--- config.mk ---
export PLATFORM = asap7
export DESIGN_NAME = alu_share_arbiter_flat
export DESIGN_NICKNAME = d
export VERILOG_FILES = /design/src/rtl/alu_share_arbiter_if.sv /design/src/rtl/alu_share_arbiter.sv /design/src/flat_wrapper.sv
export SDC_FILE = /design/constraint.sdc
export NUM_CORES = 1
export LEC_CHECK = 0
export BUFFER_PORTS_ARGS = -buffer_cell BUFx2_ASAP7_75t_R
export CORE_MARGIN = 2
export CORE_UTILIZATION = 46
export CORNER = TC
export CTS_BUF_LIST = BUFx4_ASAP7_75t_R BUFx8_ASAP7_75t_R
export CTS_CLUSTER_DIAMETER = 25
export CTS_CLUSTER_SIZE = 12
export DETAILED_ROUTE_END_ITERATION = 10
export PLACE_DENSITY_LB_ADDON = 0.08
export SKIP_LAST_GASP = 1
export SYNTH_ARGS = -nofsm -noshare
export SYNTH_HDL_FRONTEND = slang
export SYNTH_SLANG_ARGS = --single-unit
--- constraint.sdc ---
# times in ps, capacitances in fF
create_clock -name clock -period 1790 [get_ports clock]
set_input_delay 537 -clock clock [delete_from_list [all_inputs] [get_ports clock]]
set_output_delay 537 -clock clock [all_outputs]
set_load 3 [all_outputs]
--- src/rtl/alu_share_arbiter_if.sv ---
// Bundles the requester, ALU and response signals of alu_share_arbiter.
// slave is the arbiter's view and master is the view of the surrounding pipeline/ALU.
interface alu_share_arbiter_if #(
  parameter int DATA_WIDTH = 32,
  parameter int NUM_REQ    = 4,
  parameter int ID_WIDTH   = 2
);
  logic [NUM_REQ-1:0]            req_valid;
  logic [NUM_REQ-1:0]            req_ready;
  logic [NUM_REQ*DATA_WIDTH-1:0] req_rs1;
  logic [NUM_REQ*DATA_WIDTH-1:0] req_rs2;
  logic [NUM_REQ*4-1:0]          req_ctrl;

  logic [DATA_WIDTH-1:0]         alu_rs1;
  logic [DATA_WIDTH-1:0]         alu_rs2;
  logic [3:0]                    alu_control;
  logic [DATA_WIDTH-1:0]         alu_rd;
  logic                          alu_zero;

  logic                          rsp_valid;
  logic                          rsp_ready;
  logic [DATA_WIDTH-1:0]         rsp_data;
  logic                          rsp_zero;
  logic [ID_WIDTH-1:0]           rsp_id;

  modport slave (
    input  req_valid, req_rs1, req_rs2, req_ctrl, alu_rd, alu_zero, rsp_ready,
    output req_ready, alu_rs1, alu_rs2, alu_control, rsp_valid, rsp_data, rsp_zero, rsp_id
  );

  modport master (
    output req_valid, req_rs1, req_rs2, req_ctrl, alu_rd, alu_zero, rsp_ready,
    input  req_ready, alu_rs1, alu_rs2, alu_control, rsp_valid, rsp_data, rsp_zero, rsp_id
  );
endinterface

--- src/rtl/alu_share_arbiter.sv ---
// Round-robin share of one combinational ALU among NUM_REQ requesters; ALU_ARB_STATS_EN adds op/stall counters.
// Latency: request accepted in cycle N, result on rsp_* in cycle N+1; one op per cycle.
// Backpressure: slot full and rsp_ready low blocks all grants and holds rsp_*; draining and refilling may share a cycle.
module alu_share_arbiter #(
  parameter int DATA_WIDTH = 32,
  parameter int NUM_REQ    = 4,
  parameter int ID_WIDTH   = 2
) (
  input  logic               clock,
  input  logic               reset,
  alu_share_arbiter_if.slave bus
`ifdef ALU_ARB_STATS_EN
  ,
  output logic [31:0]        stat_ops,
  output logic [31:0]        stat_stall
`endif
);

  localparam int IW = ID_WIDTH + 1;

  typedef enum logic {IDLE, FULL} state_t;

  state_t                state_q, state_d;
  logic [ID_WIDTH-1:0]   rr_ptr_q, rr_ptr_d;
  logic                  rsp_valid_q, rsp_valid_d;
  logic [DATA_WIDTH-1:0] rsp_data_q, rsp_data_d;
  logic                  rsp_zero_q, rsp_zero_d;
  logic [ID_WIDTH-1:0]   rsp_id_q, rsp_id_d;

  logic [ID_WIDTH-1:0]   gnt_idx;
  logic [ID_WIDTH-1:0]   sel_idx;
  logic [IW-1:0]         idx_w;
  logic                  found;
  logic                  any_vld;
  logic                  can_issue;
  logic                  gnt_act;
  logic                  xfer;
  logic [NUM_REQ-1:0]    ready_vec;

  assign any_vld   = |bus.req_valid;
  assign can_issue = (state_q == IDLE) || bus.rsp_ready;
  assign gnt_act   = can_issue && any_vld;
  assign xfer      = gnt_act && !reset;

  // First valid requester at or after rr_ptr, wrapping modulo NUM_REQ.
  always_comb begin
    gnt_idx = rr_ptr_q;
    found   = 1'b0;
    idx_w   = '0;
    for (int k = 0; k < NUM_REQ; k++) begin
      idx_w = {1'b0, rr_ptr_q} + IW'(k);
      if (idx_w >= IW'(NUM_REQ)) begin
        idx_w = idx_w - IW'(NUM_REQ);
      end
      if (!found && bus.req_valid[idx_w[ID_WIDTH-1:0]]) begin
        found   = 1'b1;
        gnt_idx = idx_w[ID_WIDTH-1:0];
      end
    end
  end

  always_comb begin
    ready_vec = '0;
    if (xfer) begin
      ready_vec[gnt_idx] = 1'b1;
    end
  end

  // Idle ALU inputs follow rr_ptr so they never float or toggle needlessly.
  assign sel_idx         = gnt_act ? gnt_idx : rr_ptr_q;
  assign bus.alu_rs1     = bus.req_rs1[int'(sel_idx)*DATA_WIDTH +: DATA_WIDTH];
  assign bus.alu_rs2     = bus.req_rs2[int'(sel_idx)*DATA_WIDTH +: DATA_WIDTH];
  assign bus.alu_control = bus.req_ctrl[int'(sel_idx)*4 +: 4];
  assign bus.req_ready   = ready_vec;

  always_comb begin
    state_d     = state_q;
    rr_ptr_d    = rr_ptr_q;
    rsp_valid_d = rsp_valid_q;
    rsp_data_d  = rsp_data_q;
    rsp_zero_d  = rsp_zero_q;
    rsp_id_d    = rsp_id_q;
    if (xfer) begin
      state_d     = FULL;
      rsp_valid_d = 1'b1;
      rsp_data_d  = bus.alu_rd;
      rsp_zero_d  = bus.alu_zero;
      rsp_id_d    = gnt_idx;
      rr_ptr_d    = (gnt_idx == ID_WIDTH'(NUM_REQ - 1)) ? '0 : gnt_idx + 1'b1;
    end else if (state_q == FULL && bus.rsp_ready) begin
      state_d     = IDLE;
      rsp_valid_d = 1'b0;
    end
  end

`ifdef ALU_ARB_STATS_EN
  logic [31:0] stat_ops_q, stat_ops_d;
  logic [31:0] stat_stall_q, stat_stall_d;

  always_comb begin
    stat_ops_d   = stat_ops_q + 32'(xfer);
    stat_stall_d = stat_stall_q + 32'(rsp_valid_q && !bus.rsp_ready && any_vld);
  end

  assign stat_ops   = stat_ops_q;
  assign stat_stall = stat_stall_q;
`endif

  always_ff @(posedge clock) begin
    if (reset) begin
      state_q      <= IDLE;
      rr_ptr_q     <= '0;
      rsp_valid_q  <= 1'b0;
      rsp_data_q   <= '0;
      rsp_zero_q   <= 1'b0;
      rsp_id_q     <= '0;
`ifdef ALU_ARB_STATS_EN
      stat_ops_q   <= '0;
      stat_stall_q <= '0;
`endif
    end else begin
      state_q      <= state_d;
      rr_ptr_q     <= rr_ptr_d;
      rsp_valid_q  <= rsp_valid_d;
      rsp_data_q   <= rsp_data_d;
      rsp_zero_q   <= rsp_zero_d;
      rsp_id_q     <= rsp_id_d;
`ifdef ALU_ARB_STATS_EN
      stat_ops_q   <= stat_ops_d;
      stat_stall_q <= stat_stall_d;
`endif
    end
  end

  assign bus.rsp_valid = rsp_valid_q;
  assign bus.rsp_data  = rsp_data_q;
  assign bus.rsp_zero  = rsp_zero_q;
  assign bus.rsp_id    = rsp_id_q;

endmodule
--- src/flat_wrapper.sv ---
// flat-port wrapper written by rule: the top's interface ports become plain ports
module alu_share_arbiter_flat 
#(
  parameter int DATA_WIDTH = 32,
  parameter int NUM_REQ    = 4,
  parameter int ID_WIDTH   = 2
)
  (clock, reset, bus_req_valid, bus_req_rs1, bus_req_rs2, bus_req_ctrl, bus_alu_rd, bus_alu_zero, bus_rsp_ready, bus_req_ready, bus_alu_rs1, bus_alu_rs2, bus_alu_control, bus_rsp_valid, bus_rsp_data, bus_rsp_zero, bus_rsp_id);
  alu_share_arbiter_if #(.DATA_WIDTH(DATA_WIDTH), .NUM_REQ(NUM_REQ), .ID_WIDTH(ID_WIDTH)) bus_i ();
  input  logic clock;
  input  logic reset;
  input wire logic [$bits(bus_i.req_valid)-1:0] bus_req_valid;
  input wire logic [$bits(bus_i.req_rs1)-1:0] bus_req_rs1;
  input wire logic [$bits(bus_i.req_rs2)-1:0] bus_req_rs2;
  input wire logic [$bits(bus_i.req_ctrl)-1:0] bus_req_ctrl;
  input wire logic [$bits(bus_i.alu_rd)-1:0] bus_alu_rd;
  input wire logic [$bits(bus_i.alu_zero)-1:0] bus_alu_zero;
  input wire logic [$bits(bus_i.rsp_ready)-1:0] bus_rsp_ready;
  output wire logic [$bits(bus_i.req_ready)-1:0] bus_req_ready;
  output wire logic [$bits(bus_i.alu_rs1)-1:0] bus_alu_rs1;
  output wire logic [$bits(bus_i.alu_rs2)-1:0] bus_alu_rs2;
  output wire logic [$bits(bus_i.alu_control)-1:0] bus_alu_control;
  output wire logic [$bits(bus_i.rsp_valid)-1:0] bus_rsp_valid;
  output wire logic [$bits(bus_i.rsp_data)-1:0] bus_rsp_data;
  output wire logic [$bits(bus_i.rsp_zero)-1:0] bus_rsp_zero;
  output wire logic [$bits(bus_i.rsp_id)-1:0] bus_rsp_id;
  assign bus_i.req_valid = bus_req_valid;
  assign bus_i.req_rs1 = bus_req_rs1;
  assign bus_i.req_rs2 = bus_req_rs2;
  assign bus_i.req_ctrl = bus_req_ctrl;
  assign bus_i.alu_rd = bus_alu_rd;
  assign bus_i.alu_zero = bus_alu_zero;
  assign bus_i.rsp_ready = bus_rsp_ready;
  assign bus_req_ready = bus_i.req_ready;
  assign bus_alu_rs1 = bus_i.alu_rs1;
  assign bus_alu_rs2 = bus_i.alu_rs2;
  assign bus_alu_control = bus_i.alu_control;
  assign bus_rsp_valid = bus_i.rsp_valid;
  assign bus_rsp_data = bus_i.rsp_data;
  assign bus_rsp_zero = bus_i.rsp_zero;
  assign bus_rsp_id = bus_i.rsp_id;
  alu_share_arbiter #(.DATA_WIDTH(DATA_WIDTH), .NUM_REQ(NUM_REQ), .ID_WIDTH(ID_WIDTH)) u_core (.clock(clock), .reset(reset), .bus(bus_i));
endmodule
==> flow_summary.json, run 1 <==
{
  "cp-start-kind": "primary input",
  "numCtsBuffers": 5,
  "ys_seq_area_frac": 0.169,
  "synth_cells": 612,
  "hold_viol": 0,
  "clock_latency_ps": 56,
  "cap_violations": 0,
  "cts_setup_buffers": 0,
  "clk_path_buf_depth": 2,
  "synthSimpleGateAreaFrac": 0.368,
  "period_share": 0.925,
  "crit_top_cell": "BUFx2",
  "power.density_mw_per_mm2": 1770,
  "crit_arrival_ps": 1119,
  "ys_seq_elements": 38,
  "worstMarginPinSlew_ps": 284,
  "required_ps": 1253,
  "synth_comb_area_leader": "simple AND/OR/NAND/NOR gates",
  "slew_viol_final": 0,
  "yosysTopAreaCell": "OA211x2",
  "yosys.area_share.adder": 0,
  "wl_mm": 3.15,
  "drtIter0Drc": 300,
  "areaGrowthSynthToFinish_pct": 42.2,
  "numPortBuffers": 419,
  "drc_errors": 0,
  "async_reset_ff_frac": 0,
  "status": "finished clean",
  "layout.nets": 1274,
  "max_stage_delay_ps": 94,
  "syn-num-nets": 924,
  "die_width_um": 15.9,
  "grt_pass1_vias": 7751,
  "leakagePower_uw": 0.0782,
  "synth_xor_area_frac": 0.00245,
  "yosysUniqueCellTypes": 24,
  "m2_length_um": 839,
  "cts.repair.resized": 0,
  "fin_cells": 1049,
  "synth_area_sq_um": 65.5,
  "fmax_mhz": 604,
  "h-tree-depth": 2,
  "io_pins": 420,
  "slowest_stage": "NAND2x2",
  "wl_m4_um": 664,
  "grt_overflow_total": 0,
  "cts_sinks": 38,
  "dp_hpwl_mm": 2.50,
  "vias_per_cell": 7.91,
  "setup_viol": 0,
  "peakVddDrop_v": 0.000525,
  "synthMostInstantiatedCell": "OA211x2",
  "hold_ws_ps": 72.6,
  "finalCriticalPeriod_ps": 1656,
  "drt.antenna.violating_nets": 0,
  "clk_pin_slew_worst_paths_ps": 24,
  "wire_per_inst_um": 3.00,
  "die_y_um": 15.9,
  "grt_max_degree": 105,
  "wl_m3_mm": 1.20,
  "dr_total_vias": 8297,
  "drive_above_1_share": 0.678,
  "hp-class": "reg -> reg",
  "coreArea_sq_um": 137,
  "row_count": 43,
  "synth_ff_type": "DFFHQNx1",
  "die-area_sq_um": 254,
  "grt_first_pass_wirelength_mm": 4.41,
  "synth_compound_area_frac": 0.328,
  "syn-mean-instance-area_sq_um": 0.107,
  "initial_core_util": 0.477,
  "yosys.area.top_type_share": 0.184,
  "maxSlewHeadroom": 0.113,
  "cts_tree": "done",
  "tns_ps": 0,
  "track_usage": 0.139,
  "cts_hold_buf": 0,
  "synthTopCellsByArea": "OA211x2, DFFHQNx1, AO32x1",
  "end_kind": "primary output",
  "worst-setup-path-type": "in -> out",
  "first_pass_iters": 4,
  "yosys_warnings": 1,
  "cts_root_buffer": "BUFx4",
  "synthTopCellsByCount": "OA211x2, AND2x2, BUFx2, OR3x1, OR4x1",
  "dp.cells": 1041,
  "cp_max_fo": 104,
  "gp_congestion": 0.630,
  "antenna_cells": 0,
  "fin_skew_ps": 2.99,
  "cp_cell_sequence": "BUFx2 -> OR4x1 -> OAI21x1 -> OR3x2 -> BUFx3 -> NAND2x2 -> BUFx6f -> AND2x2 -> OA211x2 -> BUFx2",
  "rsz0062_at_grt": "no"
}
==> critical path, delay by kind of cell <==
family | cells | cell delay (ps)
compound gates | 2 | 120
simple gates | 4 | 239
buf+inv | 4 | 146
==> cells by family after synthesis <==
| family | count (synthesis) |
|---|---|
| compound gates | 185 |
| xor+xnor | 1 |
| simple gates | 262 |
| flops | 38 |
| buf+inv | 126 |
==> power breakdown <==
group          leakage, uW  switching (uW)  internal [uW]
logic               0.0686            60.0           61.1
registers          0.00866            1.08           27.5
clock network     0.000878            9.25           5.83
total               0.0782            70.3           94.4
==> stage by stage <==
step / utilization / setup slack, ps / instance area [sq um] / total power [uW]
after detailed placement: 0.673 / 162 / 92.3 / 150
after global routing: 0.678 / 122 / 93.1 / 170
after global placement: 0.673 / 175 / 92.3 / 149
after floorplan: - / 463 / 65.5 / 118
after CTS: 0.678 / 164 / 93.1 / 164
final: 0.678 / 134 / 93.1 / 165
==> area by class of cell <==
class                   instances  area [sq um]
fillers                       768          44.2
clock buffers                   5         0.510
flip-flops and latches         38          11.1
inverters                      44          1.92
clock inverters                 3         0.248
repair buffers                425          31.1
well taps                      86          2.51
multi-input cells             448          45.7
==> flip-flops by register name, summed over array words and instances, names as in the netlist <==
register,count
u_core.state_q,1
u_core.bus.rsp_data,32
u_core.rr_ptr_q,2
u_core.bus.rsp_zero,1
u_core.bus.rsp_id,2
==> layer usage <==
layer	vias up	track usage
M7	-	0
M6	2	0
M5	6	0.104
M4	258	0.121
M3	931	0.233
M2	4050	0.239
M1	3050	-
==> worst paths after layout <==
path                                      from                                end  slack, ps  cells past startpoint
max                           bus_req_valid[0]                     bus_alu_rs1[1]        134                     10
min          u_core.bus.rsp_id[1]$_SDFFE_PP0P_  u_core.bus.rsp_id[1]$_SDFFE_PP0P_         73                      2
min reg2reg  u_core.bus.rsp_id[1]$_SDFFE_PP0P_  u_core.bus.rsp_id[1]$_SDFFE_PP0P_         73                      2
max reg2reg        u_core.state_q$_SDFFE_PP0P_  u_core.bus.rsp_id[0]$_SDFFE_PP0P_       1378                      4
==> placed cells by master (no fill, tap or decap) <==
cell type / netlist / layout
AND2x2: 74 / 74
AND2x4: 1 / 1
AND3x1: 4 / 4
AO21x1: 3 / 2
AO21x2: 0 / 1
AO22x1: 2 / 2
AO32x1: 68 / 68
AOI21x1: 4 / 4
BUFx2: 72 / 419
BUFx3: 5 / 5
BUFx4: 0 / 5
BUFx6f: 2 / 1
DFFHQNx1: 38 / 38
INVx1: 44 / 44
INVx3: 0 / 1
INVx4: 0 / 2
NAND2x1: 5 / 5
NAND2x2: 1 / 1
NOR2x1: 2 / 2
OA211x2: 103 / 103
OA21x2: 4 / 4
OAI21x1: 1 / 1
OR2x2: 34 / 34
OR3x1: 70 / 70
OR3x2: 1 / 1
OR4x1: 70 / 70
XNOR2x2: 1 / 1
(Power assumes the default switching activity.)
==> inputs of run 2 (changes only) <==
==> constraint.sdc (replaced) <==
# times in ps, capacitances in fF
create_clock -name clock -period 1790 [get_ports clock]
set_input_delay 537 -clock clock [delete_from_list [all_inputs] [get_ports clock]]
set_output_delay 537 -clock clock [all_outputs]
set_load 10 [all_outputs]
==> flow_summary.json, run 2 (synthesis results as in run 1) <==
{
  "drive_above_1_share": 0.678,
  "cts_root_buffer": "BUFx4",
  "regArea_sq_um": 11.1,
  "final_common_cell": "BUFx2",
  "gp_congestion": 0.621,
  "coreArea_sq_um": 137,
  "cts.repair.resized": 0,
  "cts_setup_buffers": 0,
  "dr_total_vias": 8373,
  "peakVddDrop_v": 0.000839,
  "drt.antenna.violating_nets": 0,
  "drtIter0Drc": 447,
  "dpl-instance-area_sq_um": 92.4,
  "fillers": 767,
  "row_count": 43,
  "wl_m4_um": 676,
  "required_ps": 1253,
  "grt_pass1_vias": 7520,
  "fin_util": 0.679,
  "cts_tree": "done",
  "clk_path_buf_depth": 2,
  "cap_violations": 0,
  "largest_reg_flops": 32,
  "dp_hpwl_mm": 2.48,
  "clock_latency_ps": 55,
  "tns_ps": 0,
  "slew_viol_final": 0,
  "status": "finished clean",
  "rsz0062_at_grt": "no",
  "leakagePower_uw": 0.0783,
  "finalCriticalPeriod_ps": 1597,
  "grt_overflow_total": 0,
  "maxSlewHeadroom": 0.150,
  "h-tree-depth": 2,
  "wire_per_inst_um": 2.97,
  "period_share": 0.892,
  "drc_errors": 0,
  "vias_per_cell": 7.98,
  "cts_sinks": 38,
  "layout_common_cells": "BUFx2, OA211x2, AND2x2",
  "setup_viol": 0,
  "io_pins": 420,
  "cp-start-kind": "primary input",
  "first_pass_iters": 4,
  "wl_m3_mm": 1.17,
  "cp_max_fo": 70,
  "fin_cells": 1049,
  "hp-class": "reg -> reg",
  "reg2reg_setup_slack_ps": 1375,
  "fmax_mhz": 626,
  "antenna_cells": 0,
  "worst-setup-path-type": "in -> out",
  "worstMarginPinSlew_ps": 272,
  "cts_hold_buf": 0,
  "initial_core_util": 0.477,
  "fin_skew_ps": 2.59,
  "wl_mm": 3.12,
  "dp.cells": 1041,
  "grt_max_degree": 97,
  "numCtsBuffers": 5,
  "numPortBuffers": 419,
  "hold_viol": 0,
  "power.density_mw_per_mm2": 2250,
  "die_y_um": 15.9,
  "die_width_um": 15.9,
  "track_usage": 0.137,
  "die-area_sq_um": 254,
  "layout.nets": 1274,
  "end_kind": "primary output",
  "areaGrowthSynthToFinish_pct": 42.3,
  "hold_ws_ps": 71.3,
  "final_area_sq_um": 93.2,
  "grt_first_pass_wirelength_mm": 4.36,
  "m2_length_um": 825,
  "multiInputGateArea_sq_um": 45.7,
  "crit_arrival_ps": 1060,
  "clk_pin_slew_worst_paths_ps": 24
}
run 2: cell types whose count changed in the layout (fill, tap and decap cells not counted):
cell    previous run  this run
BUFx10             0         1
BUFx6f             1         0
run 2: final cells by class:
type                    count  share of cell area
inverters                  44              0.0207
well taps                  86              0.0269
repair buffers            425               0.335
clock inverters             3             0.00266
multi-input cells         448               0.491
flip-flops and latches     38               0.119
clock buffers               5             0.00548
run 2: metal layers:
layer  up-vias  track usage  part of all wire
M3        1018        0.228              0.37
M1        3050            -                 -
M7           -            0                 0
M2        4036        0.237              0.26
M6           0            0                 0
M5           2        0.105              0.14
M4         267        0.119              0.22
run 2: final timing paths:
| kind | from | end | cells after the start |
|---|---|---|---|
| worst max-delay path | bus_req_valid[0] | bus_alu_rs1[3] | 9 |
| worst max register to register | u_core.state_q$_SDFFE_PP0P_ | u_core.bus.rsp_id[0]$_SDFFE_PP0P_ | 4 |
| worst min-delay path | u_core.bus.rsp_id[1]$_SDFFE_PP0P_ | u_core.bus.rsp_id[1]$_SDFFE_PP0P_ | 2 |
| worst min register to register | u_core.bus.rsp_id[1]$_SDFFE_PP0P_ | u_core.bus.rsp_id[1]$_SDFFE_PP0P_ | 2 |
run 2: critical path, stage by stage:
cell	delay, ps
BUFx2	21
OR4x1	28
OAI21x1	93
OR3x2	75
BUFx3	47
AND2x4	80
OR3x1	47
OA211x2	37
BUFx2	37
run 2: through the flow:
stage                     worst slack, ps  power, uW
after floorplan                       449        164
after global placement                226        194
after detailed placement              225        195
after CTS                             223        210
after global routing                  184        215
final                                 193        210
run 2: where the power goes:
part | switching [uW] | internal, uW | total (uW)
Sequential | 1.08 | 27.5 | 28.6
Combinational | 105 | 61.6 | 167
Clock | 8.98 | 5.83 | 14.8
Total | 115 | 94.9 | 210
==> inputs of run 3 (changes only) <==
--- a/config.mk
+++ b/config.mk
@@ -7,13 +7,14 @@
 export LEC_CHECK = 0
 export BUFFER_PORTS_ARGS = -buffer_cell BUFx2_ASAP7_75t_R
 export CORE_MARGIN = 2
-export CORE_UTILIZATION = 46
+export CORE_UTILIZATION = 40
 export CORNER = TC
 export CTS_BUF_LIST = BUFx4_ASAP7_75t_R BUFx8_ASAP7_75t_R
 export CTS_CLUSTER_DIAMETER = 25
 export CTS_CLUSTER_SIZE = 12
 export DETAILED_ROUTE_END_ITERATION = 10
 export PLACE_DENSITY_LB_ADDON = 0.08
+export REMOVE_ABC_BUFFERS = 1
 export SKIP_LAST_GASP = 1
 export SYNTH_ARGS = -nofsm -noshare
 export SYNTH_HDL_FRONTEND = slang
==> flow_summary.json, run 3 (synthesis results as in run 1) <==
{
  "cts.repair.resized": 0,
  "drtIter0Drc": 347,
  "numCtsBuffers": 5,
  "rr_endpoint": "u_core.bus.rsp_id[1]$_SDFFE_PP0P_",
  "worst-setup-path-type": "in -> out",
  "layout.nets": 1277,
  "required_ps": 1253,
  "first_pass_iters": 6,
  "layout_common_cells": "BUFx2, OA211x2, AND2x2",
  "worstMarginPinSlew_ps": 261,
  "hold_ws_ps": 71.3,
  "slew_viol_final": 0,
  "cts_root_buffer": "BUFx4",
  "row_count": 46,
  "min_from": "u_core.bus.rsp_id[1]$_SDFFE_PP0P_",
  "wl_mm": 3.23,
  "die_y_um": 16.8,
  "tns_ps": 0,
  "end_kind": "primary output",
  "cts_hold_buf": 0,
  "antenna_cells": 0,
  "io_pins": 420,
  "hold_viol": 0,
  "hp-class": "reg -> reg",
  "hold-path-endpoint": "u_core.bus.rsp_id[1]$_SDFFE_PP0P_",
  "final_area_sq_um": 93.5,
  "areaGrowthSynthToFinish_pct": 42.9,
  "hold_depth": 2,
  "vias_per_cell": 7.67,
  "coreArea_sq_um": 158,
  "slowest_stage": "AND2x4",
  "maxSlewHeadroom": 0.183,
  "max_stage_delay_ps": 72,
  "fmax_mhz": 657,
  "h-tree-depth": 2,
  "worstRegToRegCells": 6,
  "clk_path_buf_depth": 2,
  "peakVddDrop_v": 0.000708,
  "cp_cell_sequence": "BUFx2 -> OR4x1 -> OAI21x1 -> BUFx3 -> NAND2x1 -> BUFx3 -> AND2x4 -> OR3x1 -> OA211x2 -> BUFx2",
  "clk_pin_slew_worst_paths_ps": 22,
  "reg2reg_from": "u_core.rr_ptr_q[1]$_SDFFE_PP0P_",
  "die-area_sq_um": 282,
  "grt_first_pass_wirelength_mm": 4.52,
  "cp-start-kind": "primary input",
  "track_usage": 0.130,
  "status": "finished clean",
  "rsz0062_at_grt": "no",
  "initial_core_util": 0.415,
  "largest_reg_flops": 32,
  "fin_skew_ps": 1.87,
  "cap_violations": 0,
  "final_common_cell": "BUFx2",
  "drt.antenna.violating_nets": 0,
  "clock_latency_ps": 55,
  "dp.cells": 1050,
  "cts_tree": "done",
  "grt_overflow_total": 0,
  "finalCriticalPeriod_ps": 1523,
  "drive_above_1_share": 0.679,
  "leakagePower_uw": 0.0786,
  "setup_viol": 0,
  "power.density_mw_per_mm2": 2250,
  "dp_hpwl_mm": 2.55,
  "cp_max_fo": 69,
  "reg2reg_setup_slack_ps": 1438,
  "dpl-instance-area_sq_um": 92.8,
  "wire_per_inst_um": 3.06,
  "gp_congestion": 0.616,
  "crit_arrival_ps": 986,
  "period_share": 0.851,
  "grt_pass1_vias": 7314,
  "dr_total_vias": 8106,
  "drc_errors": 0,
  "numPortBuffers": 419,
  "die_width_um": 16.8,
  "cts_setup_buffers": 0,
  "fin_cells": 1057,
  "grt_max_degree": 83,
  "cts_sinks": 38
}
## run 3: changes by cell type in the layout (fill, tap and decap cells not counted), sizes merged
cell / delta
INV: -2
BUF: +4
## run 3: worst max-delay path by stage
stage                      from                 end
6_report       bus_req_valid[0]     bus_alu_rs2[25]
5_1_grt        bus_req_valid[0]     bus_alu_rs2[11]
4_1_cts        bus_req_valid[0]     bus_alu_rs2[23]
3_5_place_dp   bus_req_valid[0]     bus_alu_rs1[29]
3_3_place_gp   bus_req_valid[0]     bus_alu_rs2[31]
2_1_floorplan  bus_req_valid[0]  bus_alu_control[0]
## run 3: area by class of cell
| type | count | area (sq um) |
|---|---|---|
| Multi-Input combinational cell | 448 | 45.7 |
| Tap cell | 92 | 2.68 |
| Inverter | 44 | 1.92 |
| Timing Repair Buffer | 428 | 31.4 |
| Clock inverter | 1 | 0.0729 |
| Clock buffer | 6 | 0.685 |
| Sequential cell | 38 | 11.1 |
| Fill cell | 969 | 64.1 |
## run 3: worst max-delay path: cells and delay by family
kind / cells / cell delay, ps
AND/OR/NAND/NOR: 4 / 199
buffers and inverters: 4 / 169
AO/OA/AOI/OAI: 2 / 50
## run 3: stage by stage
stage               utilization  total power [uW]  setup slack [ps]
detailed placement        0.589               196               263
global route              0.594               216               229
finish                    0.594               210               267
CTS                       0.594               211               263
floorplan                     -               156              83.8
global placement          0.589               196               263
## run 3: report_power, final
group	internal [uW]	total (uW)	switching (uW)
clock	7.16	15.4	8.24
sequential	27.5	28.5	1.02
combinational	61.7	166	105
total	96.3	210	114
## run 3: routing by layer
metal / global-route usage / routed length (um)
M7: 0 / 0
M6: 0 / 2
M5: 0.131 / 539
M4: 0.134 / 714
M3: 0.181 / 1090
M2: 0.218 / 880
